### src/rtl/ov_capture.sv
// OV7670 capture front end: samples the camera pins in the system clock domain, packs
// RGB565 byte pairs into RGB444 pixels and writes them linearly into the frame buffer.
module ov_capture #(
  parameter int unsigned H_ACTIVE = 640,
  parameter int unsigned V_ACTIVE = 480,
  parameter int unsigned ADDR_W   = 19
) (
  input  logic              I_clk,
  input  logic              I_rst,
  input  logic              capture_en,
  input  logic              cam_pclk,
  input  logic              cam_vsync,
  input  logic              cam_href,
  input  logic [7:0]        cam_data,
  output logic              wr_en,
  output logic [ADDR_W-1:0] wr_addr,
  output logic [11:0]       wr_data,
  output logic              frame_done,
  output logic              overflow,
  output logic              busy
);

  // One spare bit so the count can sit at the limit even when the frame fills the address space.
  localparam int unsigned CNT_W     = ADDR_W + 1;
  localparam int unsigned PIX_TOTAL = H_ACTIVE * V_ACTIVE;
  localparam logic [CNT_W-1:0] PIX_LIMIT = CNT_W'(PIX_TOTAL);

  typedef enum logic [1:0] {
    IDLE    = 2'd0,
    WAIT_VS = 2'd1,
    CAPTURE = 2'd2,
    DONE    = 2'd3
  } state_t;

  state_t           state;
  logic             pclk_s1, pclk_s2, pclk_s3;
  logic             vsync_s1, vsync_s2, vsync_s3;
  logic             href_s1, href_s2;
  logic [7:0]       data_s1, data_s2;
  logic             phase;
  logic [6:0]       hi_byte;
  logic [CNT_W-1:0] pix_cnt;
  logic             pclk_rise;
  logic             vs_rise;
  logic             vs_fall;

  // Asynchronous camera pins into the I_clk domain; pclk and vsync get an extra stage for edges.
  always_ff @(posedge I_clk) begin
    if (I_rst) begin
      pclk_s1  <= 1'b0;
      pclk_s2  <= 1'b0;
      pclk_s3  <= 1'b0;
      vsync_s1 <= 1'b0;
      vsync_s2 <= 1'b0;
      vsync_s3 <= 1'b0;
      href_s1  <= 1'b0;
      href_s2  <= 1'b0;
      data_s1  <= 8'd0;
      data_s2  <= 8'd0;
    end else begin
      pclk_s1  <= cam_pclk;
      pclk_s2  <= pclk_s1;
      pclk_s3  <= pclk_s2;
      vsync_s1 <= cam_vsync;
      vsync_s2 <= vsync_s1;
      vsync_s3 <= vsync_s2;
      href_s1  <= cam_href;
      href_s2  <= href_s1;
      data_s1  <= cam_data;
      data_s2  <= data_s1;
    end
  end

  assign pclk_rise = pclk_s2 & ~pclk_s3;
  assign vs_rise   = vsync_s2 & ~vsync_s3;
  assign vs_fall   = ~vsync_s2 & vsync_s3;

  // Capture FSM; DONE separates the last pixel write from the frame_done pulse.
  always_ff @(posedge I_clk) begin
    if (I_rst) begin
      state      <= IDLE;
      phase      <= 1'b0;
      hi_byte    <= 7'd0;
      pix_cnt    <= '0;
      wr_en      <= 1'b0;
      wr_addr    <= '0;
      wr_data    <= 12'd0;
      frame_done <= 1'b0;
      overflow   <= 1'b0;
      busy       <= 1'b0;
    end else begin
      wr_en      <= 1'b0;
      frame_done <= 1'b0;
      case (state)
        IDLE: begin
          if (capture_en) state <= WAIT_VS;
        end
        WAIT_VS: begin
          if (!capture_en) begin
            state <= IDLE;
          end else if (vs_fall) begin
            state   <= CAPTURE;
            pix_cnt <= '0;
            phase   <= 1'b0;
            busy    <= 1'b1;
          end
        end
        CAPTURE: begin
          if (!href_s2) begin
            phase <= 1'b0;
          end else if (pclk_rise) begin
            if (!phase) begin
              // Keep only the high-byte bits that survive the RGB565 -> RGB444 reduction.
              hi_byte <= {data_s2[7:4], data_s2[2:0]};
              phase   <= 1'b1;
            end else begin
              phase <= 1'b0;
              if (pix_cnt < PIX_LIMIT) begin
                wr_en   <= 1'b1;
                wr_addr <= pix_cnt[ADDR_W-1:0];
                wr_data <= {hi_byte, data_s2[7], data_s2[4:1]};
                pix_cnt <= pix_cnt + CNT_W'(1);
              end else begin
                overflow <= 1'b1;
              end
            end
          end
          if (vs_rise) begin
            state <= DONE;
            busy  <= 1'b0;
          end
        end
        DONE: begin
          frame_done <= 1'b1;
          state      <= capture_en ? WAIT_VS : IDLE;
        end
        default: state <= IDLE;
      endcase
    end
  end

endmodule

### config.mk
export PLATFORM = ihp-sg13g2
export DESIGN_NAME = ov_capture
export DESIGN_NICKNAME = d
export VERILOG_FILES = /design/src/rtl/ov_capture.sv
export SDC_FILE = /design/constraint.sdc
export NUM_CORES = 1
export LEC_CHECK = 0
export ABC_AREA = 1
export BUFFER_PORTS_ARGS = -buffer_cell sg13g2_buf_2
export CAP_MARGIN = 20
export CORE_ASPECT_RATIO = 1.75
export CORE_MARGIN = 18
export CORE_UTILIZATION = 49
export CTS_CLUSTER_DIAMETER = 30
export DETAILED_ROUTE_END_ITERATION = 7
export PLACE_DENSITY = 0.84
export SLEW_MARGIN = 25
export SYNTH_ARGS = -nofsm -noshare
export SYNTH_HDL_FRONTEND = slang
export SYNTH_SLANG_ARGS = --single-unit
### constraint.sdc
create_clock -name I_clk -period 2.25 [get_ports I_clk]
set_clock_uncertainty 0.15 [all_clocks]
set_input_delay 0.45 -clock I_clk [delete_from_list [all_inputs] [get_ports I_clk]]
set_output_delay 0.45 -clock I_clk [all_outputs]
set_load 0.02 [all_outputs]
### ihp-sg13g2_excerpts/config.mk
# From ihp-sg13g2/config.mk (excerpt)
# A value set with ?= is a default, which the design's own settings replace.
export DONT_USE_CELLS += \
sg13g2_lgcp_1 \
sg13g2_sighold \
sg13g2_slgcp_1 \
sg13g2_dfrbp_2
export MIN_ROUTING_LAYER    ?= Metal2
export MAX_ROUTING_LAYER    ?= Metal5
### ihp-sg13g2_excerpts/tech.lef
# From ihp-sg13g2/lef/sg13g2_tech.lef (excerpt)
LAYER Metal1
  TYPE ROUTING ;
  DIRECTION HORIZONTAL ;
  PITCH 0.42 ;
  WIDTH 0.16 ;
END Metal1
LAYER Metal2
  TYPE ROUTING ;
  DIRECTION VERTICAL ;
  PITCH 0.48 ;
  WIDTH 0.20 ;
END Metal2
LAYER Metal3
  TYPE ROUTING ;
  DIRECTION HORIZONTAL ;
  PITCH 0.42 ;
  WIDTH 0.20 ;
END Metal3
LAYER Metal4
  TYPE ROUTING ;
  DIRECTION VERTICAL ;
  PITCH 0.48 ;
  WIDTH 0.20 ;
END Metal4
LAYER Metal5
  TYPE ROUTING ;
  DIRECTION HORIZONTAL ;
  PITCH 0.42 ;
  WIDTH 0.20 ;
END Metal5
# From ihp-sg13g2/lef/sg13g2_stdcell.lef (excerpt)
SITE CoreSite
  CLASS CORE ;
  SIZE 0.48 BY 3.78 ;
END CoreSite
### ihp-sg13g2_excerpts/setRC.tcl
# From ihp-sg13g2/setRC.tcl (excerpt)
# kohm/um and pF/um, for estimates until the routed wires are extracted.
set_layer_rc -layer Metal2 -resistance 2.53519E-03 -capacitance 1.69121E-04
set_layer_rc -layer Metal3 -resistance 1.54329E-03 -capacitance 1.82832E-04
set_layer_rc -layer Metal4 -resistance 6.31424E-04 -capacitance 1.66454E-04
set_layer_rc -layer Metal5 -resistance 6.84051E-04 -capacitance 8.57431E-05
set_wire_rc -signal -resistance 2.07259E-03 -capacitance 1.73072E-04
set_wire_rc -clock -resistance 2.48603E-03 -capacitance 1.44812E-04
### ihp-sg13g2_excerpts/cells.lib
/* An excerpt, not the whole library; the values are those that the flow read. Cells: for some kinds
   of gate, the type with the most total area after synthesis of the first run. It also covers part
   of the worst setup path after synthesis of the first run. Some of that path's arcs have their
   delay table, in full. Further tables are examples, with their first few index points only. Other
   cells, attributes and tables are omitted. */
/* ihp-sg13g2/lib/sg13g2_stdcell_typ_1p20V_25C.lib */
library (sg13g2_stdcell_typ_1p20V_25C) {
  delay_model : table_lookup;
  capacitive_load_unit (1,pf);
  leakage_power_unit : "1pW";
  time_unit : "1ns";
  voltage_unit : "1V";
  nom_temperature : 25;
  nom_voltage : 1.2;
  operating_conditions (sg13g2_stdcell_typ_1p20V_25C) {
    process : 1;
    temperature : 25;
    voltage : 1.2;
  }
  power_lut_template (POWER_7x7ds1) {
    variable_1 : input_transition_time;
    variable_2 : total_output_net_capacitance;
  }
  lu_table_template (TIMING_DELAY_7x7ds1) {
    variable_1 : input_net_transition;
    variable_2 : total_output_net_capacitance;
  }
  power_lut_template (passive_POWER_7x1ds1) {
    variable_1 : input_transition_time;
  }
  cell (sg13g2_a21oi_1) {
    area : 9.072;
    cell_leakage_power : 114.477;
    pin (Y) {
      direction : "output";
      function : "!((A1*A2)+B1)";
      internal_power () {
        related_pin : "B1";
        rise_power (POWER_7x7ds1) {
          index_1 ("0.0186, 0.0966");
          index_2 ("0.001, 0.0234, 0.039");
          values ( \
            "0.00220478, 0.00264468, 0.0026041", \
            "0.00214634, 0.00240001, 0.00244723" \
          );
        }
      }
    }
    pin (A1) {
      direction : "input";
      capacitance : 0.00301392;
    }
    pin (A2) {
      direction : "input";
      capacitance : 0.00304949;
    }
    pin (B1) {
      direction : "input";
      capacitance : 0.00287829;
    }
  }
  cell (sg13g2_dfrbpq_1) {
    area : 48.9888;
    cell_leakage_power : 510.516;
    pin (Q) {
      direction : "output";
      function : "IQ";
    }
    pin (CLK) {
      direction : "input";
      capacitance : 0.00276968;
      internal_power () {
        rise_power (passive_POWER_7x1ds1) {
          index_1 ("0.0186, 0.0966, 0.174");
          values ( \
            "0.0110468, 0.0106605, 0.0106869" \
          );
        }
      }
    }
    pin (D) {
      direction : "input";
      capacitance : 0.00141962;
    }
    pin (RESET_B) {
      direction : "input";
      capacitance : 0.00508666;
    }
    ff (IQ,IQN) {
      clear : "RESET_B'";
      clocked_on : "CLK";
      next_state : "D";
    }
  }
  cell (sg13g2_inv_1) {
    area : 5.4432;
    cell_leakage_power : 63.0032;
    pin (Y) {
      direction : "output";
      function : "!(A)";
      timing () {
        related_pin : "A";
        timing_sense : negative_unate;
        timing_type : combinational;
        cell_fall (TIMING_DELAY_7x7ds1) {
          index_1 ("0.0186, 0.0966, 0.174, 0.3294, 0.6408, 1.263, 2.5074");
          index_2 ("0.001, 0.0234, 0.039, 0.0648, 0.108, 0.18, 0.3");
          values ( \
            "0.0198838, 0.0721482, 0.106608, 0.163526, 0.258838, 0.417664, 0.68239", \
            "0.0396842, 0.11785, 0.155482, 0.21366, 0.309006, 0.467732, 0.732414", \
            "0.0504068, 0.151895, 0.196172, 0.259858, 0.357974, 0.517016, 0.781368", \
            "0.0639681, 0.20284, 0.259958, 0.33725, 0.447722, 0.613551, 0.87889", \
            "0.0825663, 0.278092, 0.355484, 0.457674, 0.59548, 0.788178, 1.07181", \
            "0.10692, 0.382434, 0.493138, 0.633677, 0.820791, 1.06594, 1.40599", \
            "0.138582, 0.518518, 0.678865, 0.883179, 1.1421, 1.4823, 1.92415" \
          );
        }
      }
    }
    pin (A) {
      direction : "input";
      capacitance : 0.00286745;
    }
  }
  cell (sg13g2_nand2_2) {
    area : 10.8864;
    pin (Y) {
      direction : "output";
      function : "!(A*B)";
      timing () {
        related_pin : "B";
        timing_sense : negative_unate;
        timing_type : combinational;
        cell_rise (TIMING_DELAY_7x7ds1) {
          index_1 ("0.0186, 0.0966, 0.174, 0.3294, 0.6408, 1.263, 2.5074");
          index_2 ("0.001, 0.0468, 0.078, 0.1296, 0.216, 0.36, 0.6");
          values ( \
            "0.0246127, 0.0903247, 0.133784, 0.205462, 0.325464, 0.525477, 0.858124", \
            "0.0487727, 0.133504, 0.17829, 0.250165, 0.370137, 0.570481, 0.902809", \
            "0.0611994, 0.168046, 0.21761, 0.292105, 0.412426, 0.612261, 0.945095", \
            "0.0776601, 0.22231, 0.28416, 0.370306, 0.49817, 0.700453, 1.03333", \
            "0.0970966, 0.301209, 0.384331, 0.496352, 0.649772, 0.871069, 1.21215", \
            "0.117837, 0.402762, 0.52099, 0.672913, 0.87744, 1.15228, 1.53852", \
            "0.135257, 0.528177, 0.697817, 0.918504, 1.20165, 1.57283, 2.06489" \
          );
        }
      }
    }
    pin (A) {
      direction : "input";
      capacitance : 0.00559162;
    }
    pin (B) {
      direction : "input";
      capacitance : 0.00571313;
    }
  }
  cell (sg13g2_nor2b_1) {
    area : 9.072;
    pin (Y) {
      direction : "output";
      function : "!(A+!B_N)";
      timing () {
        related_pin : "A";
        timing_sense : negative_unate;
        timing_type : combinational;
        cell_rise (TIMING_DELAY_7x7ds1) {
          index_1 ("0.0186, 0.0966, 0.174, 0.3294, 0.6408, 1.263, 2.5074");
          index_2 ("0.001, 0.0234, 0.039, 0.0648, 0.108, 0.18, 0.3");
          values ( \
            "0.035322, 0.168088, 0.258256, 0.406608, 0.655046, 1.06863, 1.75833", \
            "0.0582541, 0.20336, 0.293643, 0.442558, 0.691437, 1.1055, 1.79641", \
            "0.0706163, 0.236802, 0.328509, 0.477004, 0.725775, 1.13966, 1.83025", \
            "0.0874777, 0.29499, 0.396034, 0.549591, 0.798989, 1.21307, 1.90281", \
            "0.110197, 0.382883, 0.507566, 0.682776, 0.945476, 1.363, 2.05223", \
            "0.139934, 0.503086, 0.664438, 0.88547, 1.19399, 1.64713, 2.34657", \
            "0.178388, 0.659803, 0.878622, 1.17002, 1.56731, 2.11396, 2.89765" \
          );
        }
      }
    }
    pin (A) {
      direction : "input";
      capacitance : 0.00292348;
    }
    pin (B_N) {
      direction : "input";
      capacitance : 0.00226593;
    }
  }
  cell (sg13g2_o21ai_1) {
    area : 9.072;
    cell_leakage_power : 126.64;
    pin (Y) {
      direction : "output";
      function : "!((A1+A2)*B1)";
    }
    pin (A1) {
      direction : "input";
      capacitance : 0.00337155;
    }
    pin (A2) {
      direction : "input";
      capacitance : 0.0033406;
    }
    pin (B1) {
      direction : "input";
      capacitance : 0.00320963;
    }
  }
}
# Cells and area after synthesis of the first run, for the excerpt's cell types
# synth_cell_usage
cell_type	n	area_um2
dfrbpq_1	89	4360.0
a21oi_1	52	471.7
o21ai_1	47	426.4
inv_1	49	266.7
nor2b_1	28	254.0
nand2_2	2	21.8
other types (17)	92	785.6
all cells	359	6586.3

# Cell delays on the worst setup path before layout of the first run
# OpenSTA, ideal clock, no wires.
# synth_path_start
path_kind	input to register
port_arrival_ns	0.4500
# synth_path_arcs
cell_type	pins	edges	in_slew_ns	fanout	output_load_pF	cell_delay_ns
inv_1	A->Y	rise->fall	0.0000	3	0.0088	0.0313
nor3_1	C->Y	fall->rise	0.0296	2	0.0062	0.1054
nand3_1	A->Y	rise->fall	0.1178	3	0.0113	0.1441
nand2_2	B->Y	fall->rise	0.1278	2	0.0116	0.0755
buf_8	A->X	rise->rise	0.0563	10	0.0298	0.0855
nand3_1	A->Y	rise->fall	0.0299	1	0.0055	0.0754
nor2b_2	A->Y	fall->rise	0.0765	5	0.0153	0.0919
nand3_1	A->Y	rise->fall	0.0886	2	0.0053	0.0951
nand2_1	A->Y	fall->rise	0.0790	1	0.0029	0.0459
nand2_1	A->Y	rise->fall	0.0349	1	0.0028	0.0430
nor2b_1	A->Y	fall->rise	0.0478	1	0.0014	0.0464
# synth_path_end
arrival_ns	1.2896
required_ns	1.9788
path_slack_ns	0.6892

==> metrics.txt, run 1 <==
Hold Path Depth 1; Pwr Density 445 mW/mm2; buffer and inverter count on the worst path 2; Post-Place Setup Slack 0.332 ns; library cells used by synthesis 23; Placeable Area 0.0132 mm2; RePlAce Congestion just under 0.5; CTS root buffer buf_8; via count 2683; worst flop-to-flop path startpoint state[1]$_SDFFE_PP0P_; # diodes 0; Setup violations, final 0; post-synthesis mux area share 0%; Leak 0.350 uW; Metal3 Wirelength 3.65 mm; fillers 640; Tmin final 1.75 ns; wl on Metal2 about 6.6 mm; Worst path depth 8; Syn. warnings 1; DRT Wirelength 10.5 mm; failing checks fanout limit; CP Class flip-flop to flip-flop; Max Slew Vio Count 0; Worst path slowest cell nor2b_1; gr usage total 6.62%; # hold bufs at CTS 0; Clock Latency Late Sink 0.30 ns; Worst-path clk slew 0.03 ns; final net count between 500 and 600; Worst VDD drop around 4.6 mV; TritonCTS Buffers 17; I/O pin count 49; Final Power 3770 uW; CP arrival 1.76 ns; Compound-Gate Fraction of Synth Area 13.9%; DR iter-0 viols around 120; DIE AREA 0.0234 mm2; Tightest Pin Transition 0.428 ns; Gate Count Post-Synth 359; worst r2r dst wr_data[0]$_SDFFE_PP0P_; Setup crit start kind flip-flop; Hold Path Sink data_s2[6]$_SDFF_PP0_; reg-to-reg slack, setup roughly 0.50 ns; number of port buffers 48; Min Hold Slack 0.106 ns; RSZ-0062 raised after global routing false; fmax 0.570 GHz; initial core utilization 49.9%; Syn Std Cell Area 0.00659 mm2; delay-heaviest family, CP simple AND/OR/NAND/NOR gates; XOR/XNOR share of the synthesized area 0%; Worst slew margin 82.9%; largest family of logic cells by synthesized area compound AO/OA/AOI/OAI gates; FF+latch count, synth 89; Row Count 40; CTS tree built; global route overflow 0; first-pass GRT wire length 17.1 mm; initial antenna violation count 0; CTS Sinks 89; slowest stage delay, CP 0.40 ns; R2R cell count 8; CP max FO 8; setup TNS 0 ns; largest net degree at the start of global routing 17; die height between 150 and 200 um; Die Width 124 um; CTS max path bufs 2; hold path start data_s1[6]$_SDFF_PP0_; max-fanout violation count 1; Hold Crit Class flip-flop to flip-flop; Setup Fix Bufs, Post-CTS 0; final-report hold violation count 0; fin crit share between 70% and 80%; DP Cell Count 499; CP Capture Type flip-flop; DR WL/cell 20.1 um; TritonRoute pass-1 iters 4; share of cells above drive strength 1 about 14%; sequential area share after synthesis 66.2%; Final Worst Setup Slack roughly 0.50 ns; average size of a mapped cell 18.3 um2; CP required 2.26 ns; # Taps 0; Metal4 WL 208 um; area growth from synthesis to layout 28.5%; Non-Filler Instances 523; H-tree Lvls 4; max_cap viols 0; number of global-route vias before repair 2683; drt via density ~5.1; Post-DP HPWL a little over 8 mm; worst-path cell chain inv_4 -> nor2_2 -> nand2_2 -> nor3_1 -> nor2b_1 -> buf_1 -> o21ai_1 -> a21oi_1; status complete, but fails checks; DRC 0; Simple-Gate Fraction of Synth Area 13.4%; PostCTS Resize Cnt 0; antenna violation net count after detailed routing 0
## power by group
group	switching [uW]	internal (uW)	total, uW
Sequential	4.67	2160	2170
Combinational	43.6	21.1	64.8
Clock	462	1070	1530
Total	511	3260	3770
## cell usage in the layout (no fill, tap or decap), drive strengths merged
cell type	instances
a21oi	52
a221oi	1
and2	1
buf	87
dfrbpq	89
inv	57
nand2	15
nand2b	2
nand3	8
nand3b	1
nand4	3
nor2	22
nor2b	29
nor3	19
nor4	1
o21ai	47
tiehi	89
## worst register-to-register path: stages, from the launching register on
cell and delay (ns):
dfrbpq_1 0.21, inv_4 0.04, nor2_2 0.10, nand2_2 0.09, nor3_1 0.14, nor2b_1 0.40
buf_1 0.28, o21ai_1 0.11, a21oi_1 0.11
## metal layers
metal | vias to the layer above | track usage, % | part of all wire, %
Metal5 | - | 0 | 0.038
Metal4 | 2 | 0 | 2.0
Metal3 | 55 | 8.00 | 35
Metal2 | 1137 | 20.1 | 63
Metal1 | 1489 | - | -
## state kept, by name, indices dropped and copies added, names as in the netlist
name	flops
busy	1
data_s1	8
data_s2	8
frame_done	1
hi_byte	7
href_s1	1
href_s2	1
overflow	1
pclk_s1	1
pclk_s2	1
pclk_s3	1
phase	1
pix_cnt	20
state	2
vsync_s1	1
vsync_s2	1
vsync_s3	1
wr_addr	19
wr_data	12
wr_en	1
## cells by family after synthesis
kind of cell / count (synthesis)
buffers and inverters: 68
AOI/OAI and AO/OA: 100
other: 1
DFF: 89
and+or+nand+nor: 101
## worst max-delay path by stage
stage | startpoint | to | slack, ns
detailed placement | capture_en | pix_cnt[7]$_SDFFE_PP0P_ | 0.33
global placement | capture_en | pix_cnt[7]$_SDFFE_PP0P_ | 0.44
CTS | state[1]$_SDFFE_PP0P_ | wr_data[0]$_SDFFE_PP0P_ | 0.51
floorplan | capture_en | pix_cnt[17]$_SDFFE_PP0P_ | 0.69
global route | state[1]$_SDFFE_PP0P_ | pix_cnt[7]$_SDFFE_PP0P_ | 0.35
finish | state[1]$_SDFFE_PP0P_ | wr_data[0]$_SDFFE_PP0P_ | 0.50
## Yosys cell counts
library cell | count | area (um2)
a21oi_1 | 52 | 472
a221oi_1 | 1 | 14.5
and2_1 | 1 | 9.07
buf_1 | 17 | 123
buf_8 | 1 | 23.6
dfrbpq_1 | 89 | 4360
inv_1 | 49 | 267
inv_4 | 1 | 10.9
nand2_1 | 13 | 94.3
nand2_2 | 2 | 21.8
nand2b_1 | 2 | 18.1
nand3_1 | 8 | 72.6
nand3b_1 | 1 | 12.7
nand4_1 | 3 | 32.7
nor2_1 | 21 | 152
nor2_2 | 1 | 10.9
nor2b_1 | 28 | 254
nor2b_2 | 1 | 12.7
nor3_1 | 18 | 163
nor3_2 | 1 | 16.3
nor4_1 | 1 | 10.9
o21ai_1 | 47 | 426
tiehi | 1 | 7.26
## through the flow
stage	utilization, %	area, um2
2_1_floorplan	-	7220
3_3_place_gp	58.1	7670
3_5_place_dp	58.1	7670
4_1_cts	64.1	8460
5_1_grt	64.1	8460
6_report	64.1	8460
## final cells by class
| cell class | instances | area [um2] | share of cell area (%) |
|---|---|---|---|
| clock inverters | 7 | 38.1 | 0.450 |
| repair buffers | 70 | 597 | 7.05 |
| tie cells | 89 | 646 | 7.63 |
| clock buffers | 17 | 749 | 8.86 |
| flip-flops and latches | 89 | 4360 | 51.5 |
| inverters | 50 | 278 | 3.28 |
| multi-input cells | 201 | 1790 | 21.2 |
No activity file was read; power rests on OpenSTA's default activity.
==> run 2: changes to the inputs <==
--- a/config.mk
+++ b/config.mk
@@ -5,7 +5,7 @@
 export SDC_FILE = /design/constraint.sdc
 export NUM_CORES = 1
 export LEC_CHECK = 0
-export ABC_AREA = 1
+export ABC_AREA = 0
 export BUFFER_PORTS_ARGS = -buffer_cell sg13g2_buf_2
 export CAP_MARGIN = 20
 export CORE_ASPECT_RATIO = 1.75
@@ -13,7 +13,7 @@
 export CORE_UTILIZATION = 49
 export CTS_CLUSTER_DIAMETER = 30
 export DETAILED_ROUTE_END_ITERATION = 7
-export PLACE_DENSITY = 0.84
+export PLACE_DENSITY = 0.86
 export SLEW_MARGIN = 25
 export SYNTH_ARGS = -nofsm -noshare
 export SYNTH_HDL_FRONTEND = slang
==> constraint.sdc (replaced) <==
create_clock -name I_clk -period 1.6 [get_ports I_clk]
set_clock_uncertainty 0.15 [all_clocks]
set_input_delay 0.32 -clock I_clk [delete_from_list [all_inputs] [get_ports I_clk]]
set_output_delay 0.32 -clock I_clk [all_outputs]
set_load 0.02 [all_outputs]
==> run 2 against run 1 <==
The flow still finishes with violations (fanout limit). Combinational power grew 49%. Synthesized area increased by 3.6%. Register-to-register slack worse by 0.35 ns. Clock power rose by 41%. Fmax grew 20%. Critical path type unchanged. Clock-buffer cell count unchanged.
==> metrics.txt, run 2 <==
status complete, but fails checks; failing checks fanout limit; DP Cell Count roughly 510; Syn. warnings 1; CP required 1.63 ns; area leader, netlist dfrbpq_1; Worst-path clk slew 0.03 ns; Clock Latency Late Sink 0.29 ns; Pwr Density roughly 590 mW/mm2; biggest regs pix_cnt x20, wr_addr x19, wr_data x12; wl on Metal2 between 6 and 7 mm; multi-input logic area 0.00227 mm2; max_cap viols 0; initial antenna violation count 0; Leak between 0.3 and 0.4 uW; Tmin final 1.46 ns; Comb pwr share between 1.5 and 2%; CP max FO 6; Setup violations, final 0; global route overflow 0; Synth area leaders dfrbpq_1 64%, nand2_1 7.7%, a21oi_1 6.1%; DR WL/cell approximately 21 um; P_int 4590 uW; Max Slew Vio Count 0; CTS tree built; final net count 555; CTS Sinks 89; most common cell in the netlist dfrbpq_1; # diodes 0; Die Width 125 um; sequential area share after synthesis 63.9%; Hold Crit Class primary input to flip-flop; share of cells above drive strength 1 14.7%; reg-to-reg slack, setup 0.14 ns; Worst VDD drop 4.72 mV; fillers 660; Hold Path Sink data_s1[7]$_SDFF_PP0_; TritonCTS Buffers 17; fmax 0.687 GHz; RSZ-0062 raised after global routing false; Row Count 41; sequential power share 57.5%; FF+latch area 0.00436 mm2; H-tree Lvls 4; RePlAce Congestion 0.489; Largest register FFs 20; Metal4 WL 1.05 mm; final-report hold violation count 0; Metal3 Wirelength 3.58 mm; die height 192 um; Reg with most FFs pix_cnt; area growth from synthesis to layout 30.8%; library cells used by synthesis 26; first-pass GRT wire length 18.5 mm; CP Class flip-flop to flip-flop; sw frac 13.6%; Syn Std Cell Area 0.00682 mm2; top cells by count, synth 89 x dfrbpq_1, 72 x nand2_1, 46 x a21oi_1; drt via density 5.26; gr usage total 7.06%; Hold Path Depth 2; antenna violation net count after detailed routing 0; DIE AREA 0.0240 mm2; Non-Filler Instances 546; Min Hold Slack 0.0271 ns; FF+latch count, synth a little under 90; top-area cell type share of the netlist area 63.9%; Sw Pwr 721 uW; Gate Count Post-Synth around 360; Worst slew margin 85.0%; CP Capture Type flip-flop; average size of a mapped cell 18.7 um2; worst flop-to-flop path startpoint pix_cnt[16]$_SDFFE_PP0P_; CTS max path bufs 2; largest net degree at the start of global routing 17; I/O pin count 49; Clk pwr share 40.7%; worst r2r dst pix_cnt[18]$_SDFFE_PP0P_; Setup crit start kind flip-flop; Tightest Pin Transition 0.376 ns; fin crit share 91.0%; via count 2874; CTS root buffer buf_8; initial core utilization about 50%; Synth Flop Type dfrbpq_1; DRC 0; DR iter-0 viols 298; DRT Wirelength 11.6 mm; number of global-route vias before repair between 2000 and 3000; TritonRoute pass-1 iters 4; Post-DP HPWL 8.96 mm; max-fanout violation count 1; most frequent cells in the layout 89 x dfrbpq_1, 89 x tiehi, 71 x nand2_1; Placeable Area 0.0138 mm2; CP arrival between 1 and 1.5 ns; hold path start cam_data[7]; number of port buffers 48; # Taps 0; R2R cell count 7; setup TNS 0 ns
-- run 2: changes by cell type after synthesis, moves of 8 or more --
cell / delta
nand4_1: +9
inv_1: -41
nand2_1: +59
xor2_1: +13
o21ai_1: -40
buf_2: +8
nor3_1: -16
-- run 2: final cells by class --
| cell class | instances | area share (%) |
|---|---|---|
| flip-flops and latches | 89 | 48.9 |
| inverters | 8 | 0.488 |
| multi-input cells | 245 | 25.4 |
| clock inverters | 7 | 0.427 |
| clock buffers | 17 | 8.40 |
| tie cells | 89 | 7.24 |
| repair buffers | 91 | 9.17 |
-- run 2: worst max path at each step --
stage	start	endpoint	slack [ns]
2_1_floorplan	pix_cnt[16]$_SDFFE_PP0P_	pix_cnt[11]$_SDFFE_PP0P_	0.32
3_3_place_gp	state[1]$_SDFFE_PP0P_	pix_cnt[16]$_SDFFE_PP0P_	0.07
3_5_place_dp	pix_cnt[16]$_SDFFE_PP0P_	wr_data[2]$_SDFFE_PP0P_	0.03
4_1_cts	pix_cnt[16]$_SDFFE_PP0P_	wr_data[6]$_SDFFE_PP0P_	0.004
5_1_grt	state[1]$_SDFFE_PP0P_	wr_addr[9]$_SDFFE_PP0P_	0.03
6_report	pix_cnt[16]$_SDFFE_PP0P_	pix_cnt[18]$_SDFFE_PP0P_	0.14
-- run 2: critical path: stages, from the launching register on --
cell      delay (ns)
dfrbpq_1        0.20
or2_1           0.13
a221oi_1        0.14
buf_2           0.12
buf_1           0.12
nand2_1         0.18
nor4_1          0.19
a21o_1          0.11
-- run 2: stage by stage --
step                      worst slack, ns  instance area, um2  util [%]  total power [uW]
after floorplan                     0.320                7460         -              3140
after global placement             0.0676                8020      58.3              3160
after detailed placement           0.0296                8020      58.3              3160
after CTS                         0.00381                8810      64.0              5350
after global routing               0.0298                8920      64.8              5450
final                               0.144                8920      64.8              5310
-- run 2: power groups by stage --
stage	Combinational (uW)	Clock, uW	Sequential (uW)
3_3_place_gp	84.1	0	3080
6_report	96.3	2160	3050
4_1_cts	87.3	2210	3050
5_1_grt	111	2290	3050
3_5_place_dp	87.0	0	3080
2_1_floorplan	59.8	0	3080
-- run 2: cell families after synthesis --
logic type	count (synthesis)	share of synthesized area, %
DFF	89	63.9
other	1	0.106
and+or+nand+nor	174	22.1
xor gates and xnor gates	14	2.98
AOI/OAI and AO/OA	57	7.85
buffers and inverters	29	3.09
-- run 2: what timing repair did --
action                                 in CTS  in global routing
setup buffers                               0                  5
setup endpoints to repair                   0                 41
gates resized for setup                     0                  3
hold buffers                                0                  3
endpoints found under the hold margin       0                  3
-- run 2: routing by layer --
layer	track usage [%]	part of all wire (%)	vias to the layer above
Metal4	0.157	9.1	5
Metal1	-	-	1558
Metal3	8.02	31	130
Metal2	21.9	60	1181
Metal5	0	0.40	-
==> run 3: changes to the inputs <==
--- a/config.mk
+++ b/config.mk
@@ -7,14 +7,14 @@
 export LEC_CHECK = 0
 export ABC_AREA = 0
 export BUFFER_PORTS_ARGS = -buffer_cell sg13g2_buf_2
-export CAP_MARGIN = 20
+export CAP_MARGIN = 5
 export CORE_ASPECT_RATIO = 1.75
 export CORE_MARGIN = 18
-export CORE_UTILIZATION = 49
+export CORE_UTILIZATION = 51
 export CTS_CLUSTER_DIAMETER = 30
 export DETAILED_ROUTE_END_ITERATION = 7
-export PLACE_DENSITY = 0.86
-export SLEW_MARGIN = 25
+export PLACE_DENSITY = 0.89
+export SLEW_MARGIN = 10
 export SYNTH_ARGS = -nofsm -noshare
 export SYNTH_HDL_FRONTEND = slang
 export SYNTH_SLANG_ARGS = --single-unit
==> run 3 against run 2 <==
The flow still finishes with violations (fanout limit). Critical path type unchanged. Via count fell by 0.73%. Cell count shrank 0.18%. Sequential cell count unchanged. Combinational power rose by 7%. Die area shrank 3.0%. Worst hold slack worse by 0.0038 ns.
==> metrics.txt, run 3 (synthesis gave the netlist of run 2 again) <==
Final Cell Area 0.00895 mm2; Worst slew margin 84.1%; CTS root buffer buf_8; largest net degree at the start of global routing 17; fillers slightly above 600; buffer and inverter count on the worst path 3; worst-path cell chain inv_1 -> buf_1 -> nor4_2 -> buf_1 -> nand4_1 -> xor2_1 -> nor2_1; I/O pin count 49; H-tree Lvls 4; DIE AREA 0.0233 mm2; Max Slew Vio Count 0; status complete, but fails checks; CP required roughly 1.6 ns; Setup crit start kind flip-flop; # diodes 0; first-pass GRT wire length between 15 and 20 mm; Setup violations, final 0; fin crit share 92.8%; CTS max path bufs 2; DR iter-0 viols 194; gr usage total 7.09%; most frequent cells in the layout 89 x dfrbpq_1, 89 x tiehi, 72 x nand2_1; multi-input logic area 0.00226 mm2; Post-DP Area 0.00800 mm2; Final Power approximately 5300 uW; Clock Latency Late Sink 0.30 ns; Placeable Area around 0.013 mm2; global route overflow 0; Row Count 40; Hold Path Sink pclk_s1$_SDFF_PP0_; fmax 0.674 GHz; Worst path slowest cell nor4_2; Leak around 0.32 uW; Worst VDD drop 14.8 mV; share of cells above drive strength 1 14.3%; hold path start cam_pclk; Largest register FFs 20; final-report hold violation count 0; Post-Place Setup Slack ~0.038 ns; wl on Metal2 7.59 mm; max-fanout violation count 1; failing checks fanout limit; DRC 0; Tightest Pin Transition 0.398 ns; area growth from synthesis to layout 31.2%; Final Worst Setup Slack ~0.12 ns; drt via density 5.23; DR WL/cell 21.6 um; CTS tree built; number of port buffers 48; biggest regs pix_cnt x20, wr_addr x19, wr_data x12; # Taps 0; antenna violation net count after detailed routing 0; FF+latch area 0.00436 mm2; CTS Sinks just under 90; slowest stage delay, CP 0.21 ns; die height about 190 um; Reg with most FFs pix_cnt; Worst-path clk slew 0.03 ns; R2R cell count 7; setup TNS 0 ns; RePlAce Congestion about 0.50; max_cap viols 0; Metal4 WL 405 um; Pwr Density about 600 mW/mm2; TritonRoute pass-1 iters 4; Hold Path Depth 2; Post-DP HPWL 8.65 mm; Metal3 Wirelength 3.76 mm; CP Capture Type flip-flop; CP max FO 5; worst r2r dst pix_cnt[7]$_SDFFE_PP0P_; number of global-route vias before repair 2831; delay-heaviest family, CP simple AND/OR/NAND/NOR gates; CP arrival 1.50 ns; final net count 554; Hold Crit Class primary input to flip-flop; initial antenna violation count 0; TritonCTS Buffers 17; via count 2853; DRT Wirelength roughly 12 mm; CP Class flip-flop to flip-flop; Die Width about 120 um; initial core utilization 51.9%; worst flop-to-flop path startpoint state[1]$_SDFFE_PP0P_; Tmin final approximately 1.5 ns; reg-to-reg slack, setup ~0.12 ns; CP dominant cell by count buf_1
==> run 3: cell types whose count changed in the layout (fill, tap and decap cells not counted) <==
cell / change
buf_1: -4
dlygate4sd3_1: +4
buf_2: -1
nand2_1: +1
nand2_2: -1
==> run 3: area by class of cell <==
class / count / share of cell area (%)
clock inverters: 7 / 0.426
multi-input cells: 245 / 25.3
repair buffers: 90 / 9.45
clock buffers: 17 / 8.38
inverters: 8 / 0.487
tie cells: 89 / 7.22
flip-flops and latches: 89 / 48.7
==> run 3: worst max path at each step <==
stage / depth (start not counted) / start / endpoint / slack, ns
2_1_floorplan: 6 / pix_cnt[16]$_SDFFE_PP0P_ / pix_cnt[11]$_SDFFE_PP0P_ / 0.32
3_3_place_gp: 5 / pix_cnt[12]$_SDFFE_PP0P_ / pix_cnt[5]$_SDFFE_PP0P_ / 0.08
3_5_place_dp: 5 / pix_cnt[13]$_SDFFE_PP0P_ / pix_cnt[5]$_SDFFE_PP0P_ / 0.04
4_1_cts: 6 / pix_cnt[13]$_SDFFE_PP0P_ / wr_data[9]$_SDFFE_PP0P_ / 0.01
5_1_grt: 5 / pix_cnt[3]$_SDFFE_PP0P_ / pix_cnt[17]$_SDFFE_PP0P_ / -0.01
6_report: 7 / state[1]$_SDFFE_PP0P_ / pix_cnt[7]$_SDFFE_PP0P_ / 0.12
==> run 3: through the flow <==
| step | hold slack, ns | util, % | instances |
|---|---|---|---|
| after floorplan | 0.0964 | - | 452 |
| after global placement | 0.0982 | 60.9 | 511 |
| after detailed placement | 0.0994 | 60.9 | 511 |
| after CTS | 0.00423 | 66.9 | 535 |
| after global routing | 0.00325 | 68.1 | 545 |
| final | 0.0233 | 68.1 | 545 |
==> run 3: report_power, final <==
part           total, uW  switching, uW  internal (uW)
Clock               2180            668           1510
Sequential          3050           8.54           3040
Combinational        103           61.5           41.1
Total               5330            738           4590
==> run 3: worst reg2reg max path, stage delays in order (launching register included) <==
cell	delay, ns
dfrbpq_1	0.20
inv_1	0.10
buf_1	0.13
nor4_2	0.21
buf_1	0.18
nand4_1	0.18
xor2_1	0.13
nor2_1	0.07
==> run 3: timing repair <==
item,in CTS,in global routing
gates resized for setup,0,2
endpoints found under the hold margin,0,7
endpoints found under the setup margin,0,48
hold buffers,0,7
setup buffers,0,3
==> run 3: metal layers <==
| layer | global-route usage (%) | share of wire, % | vias up |
|---|---|---|---|
| Metal1 | - | - | 1546 |
| Metal2 | 21.6 | 65 | 1240 |
| Metal3 | 8.33 | 32 | 67 |
| Metal4 | 0.220 | 3.4 | 0 |
| Metal5 | 0 | 0 | - |
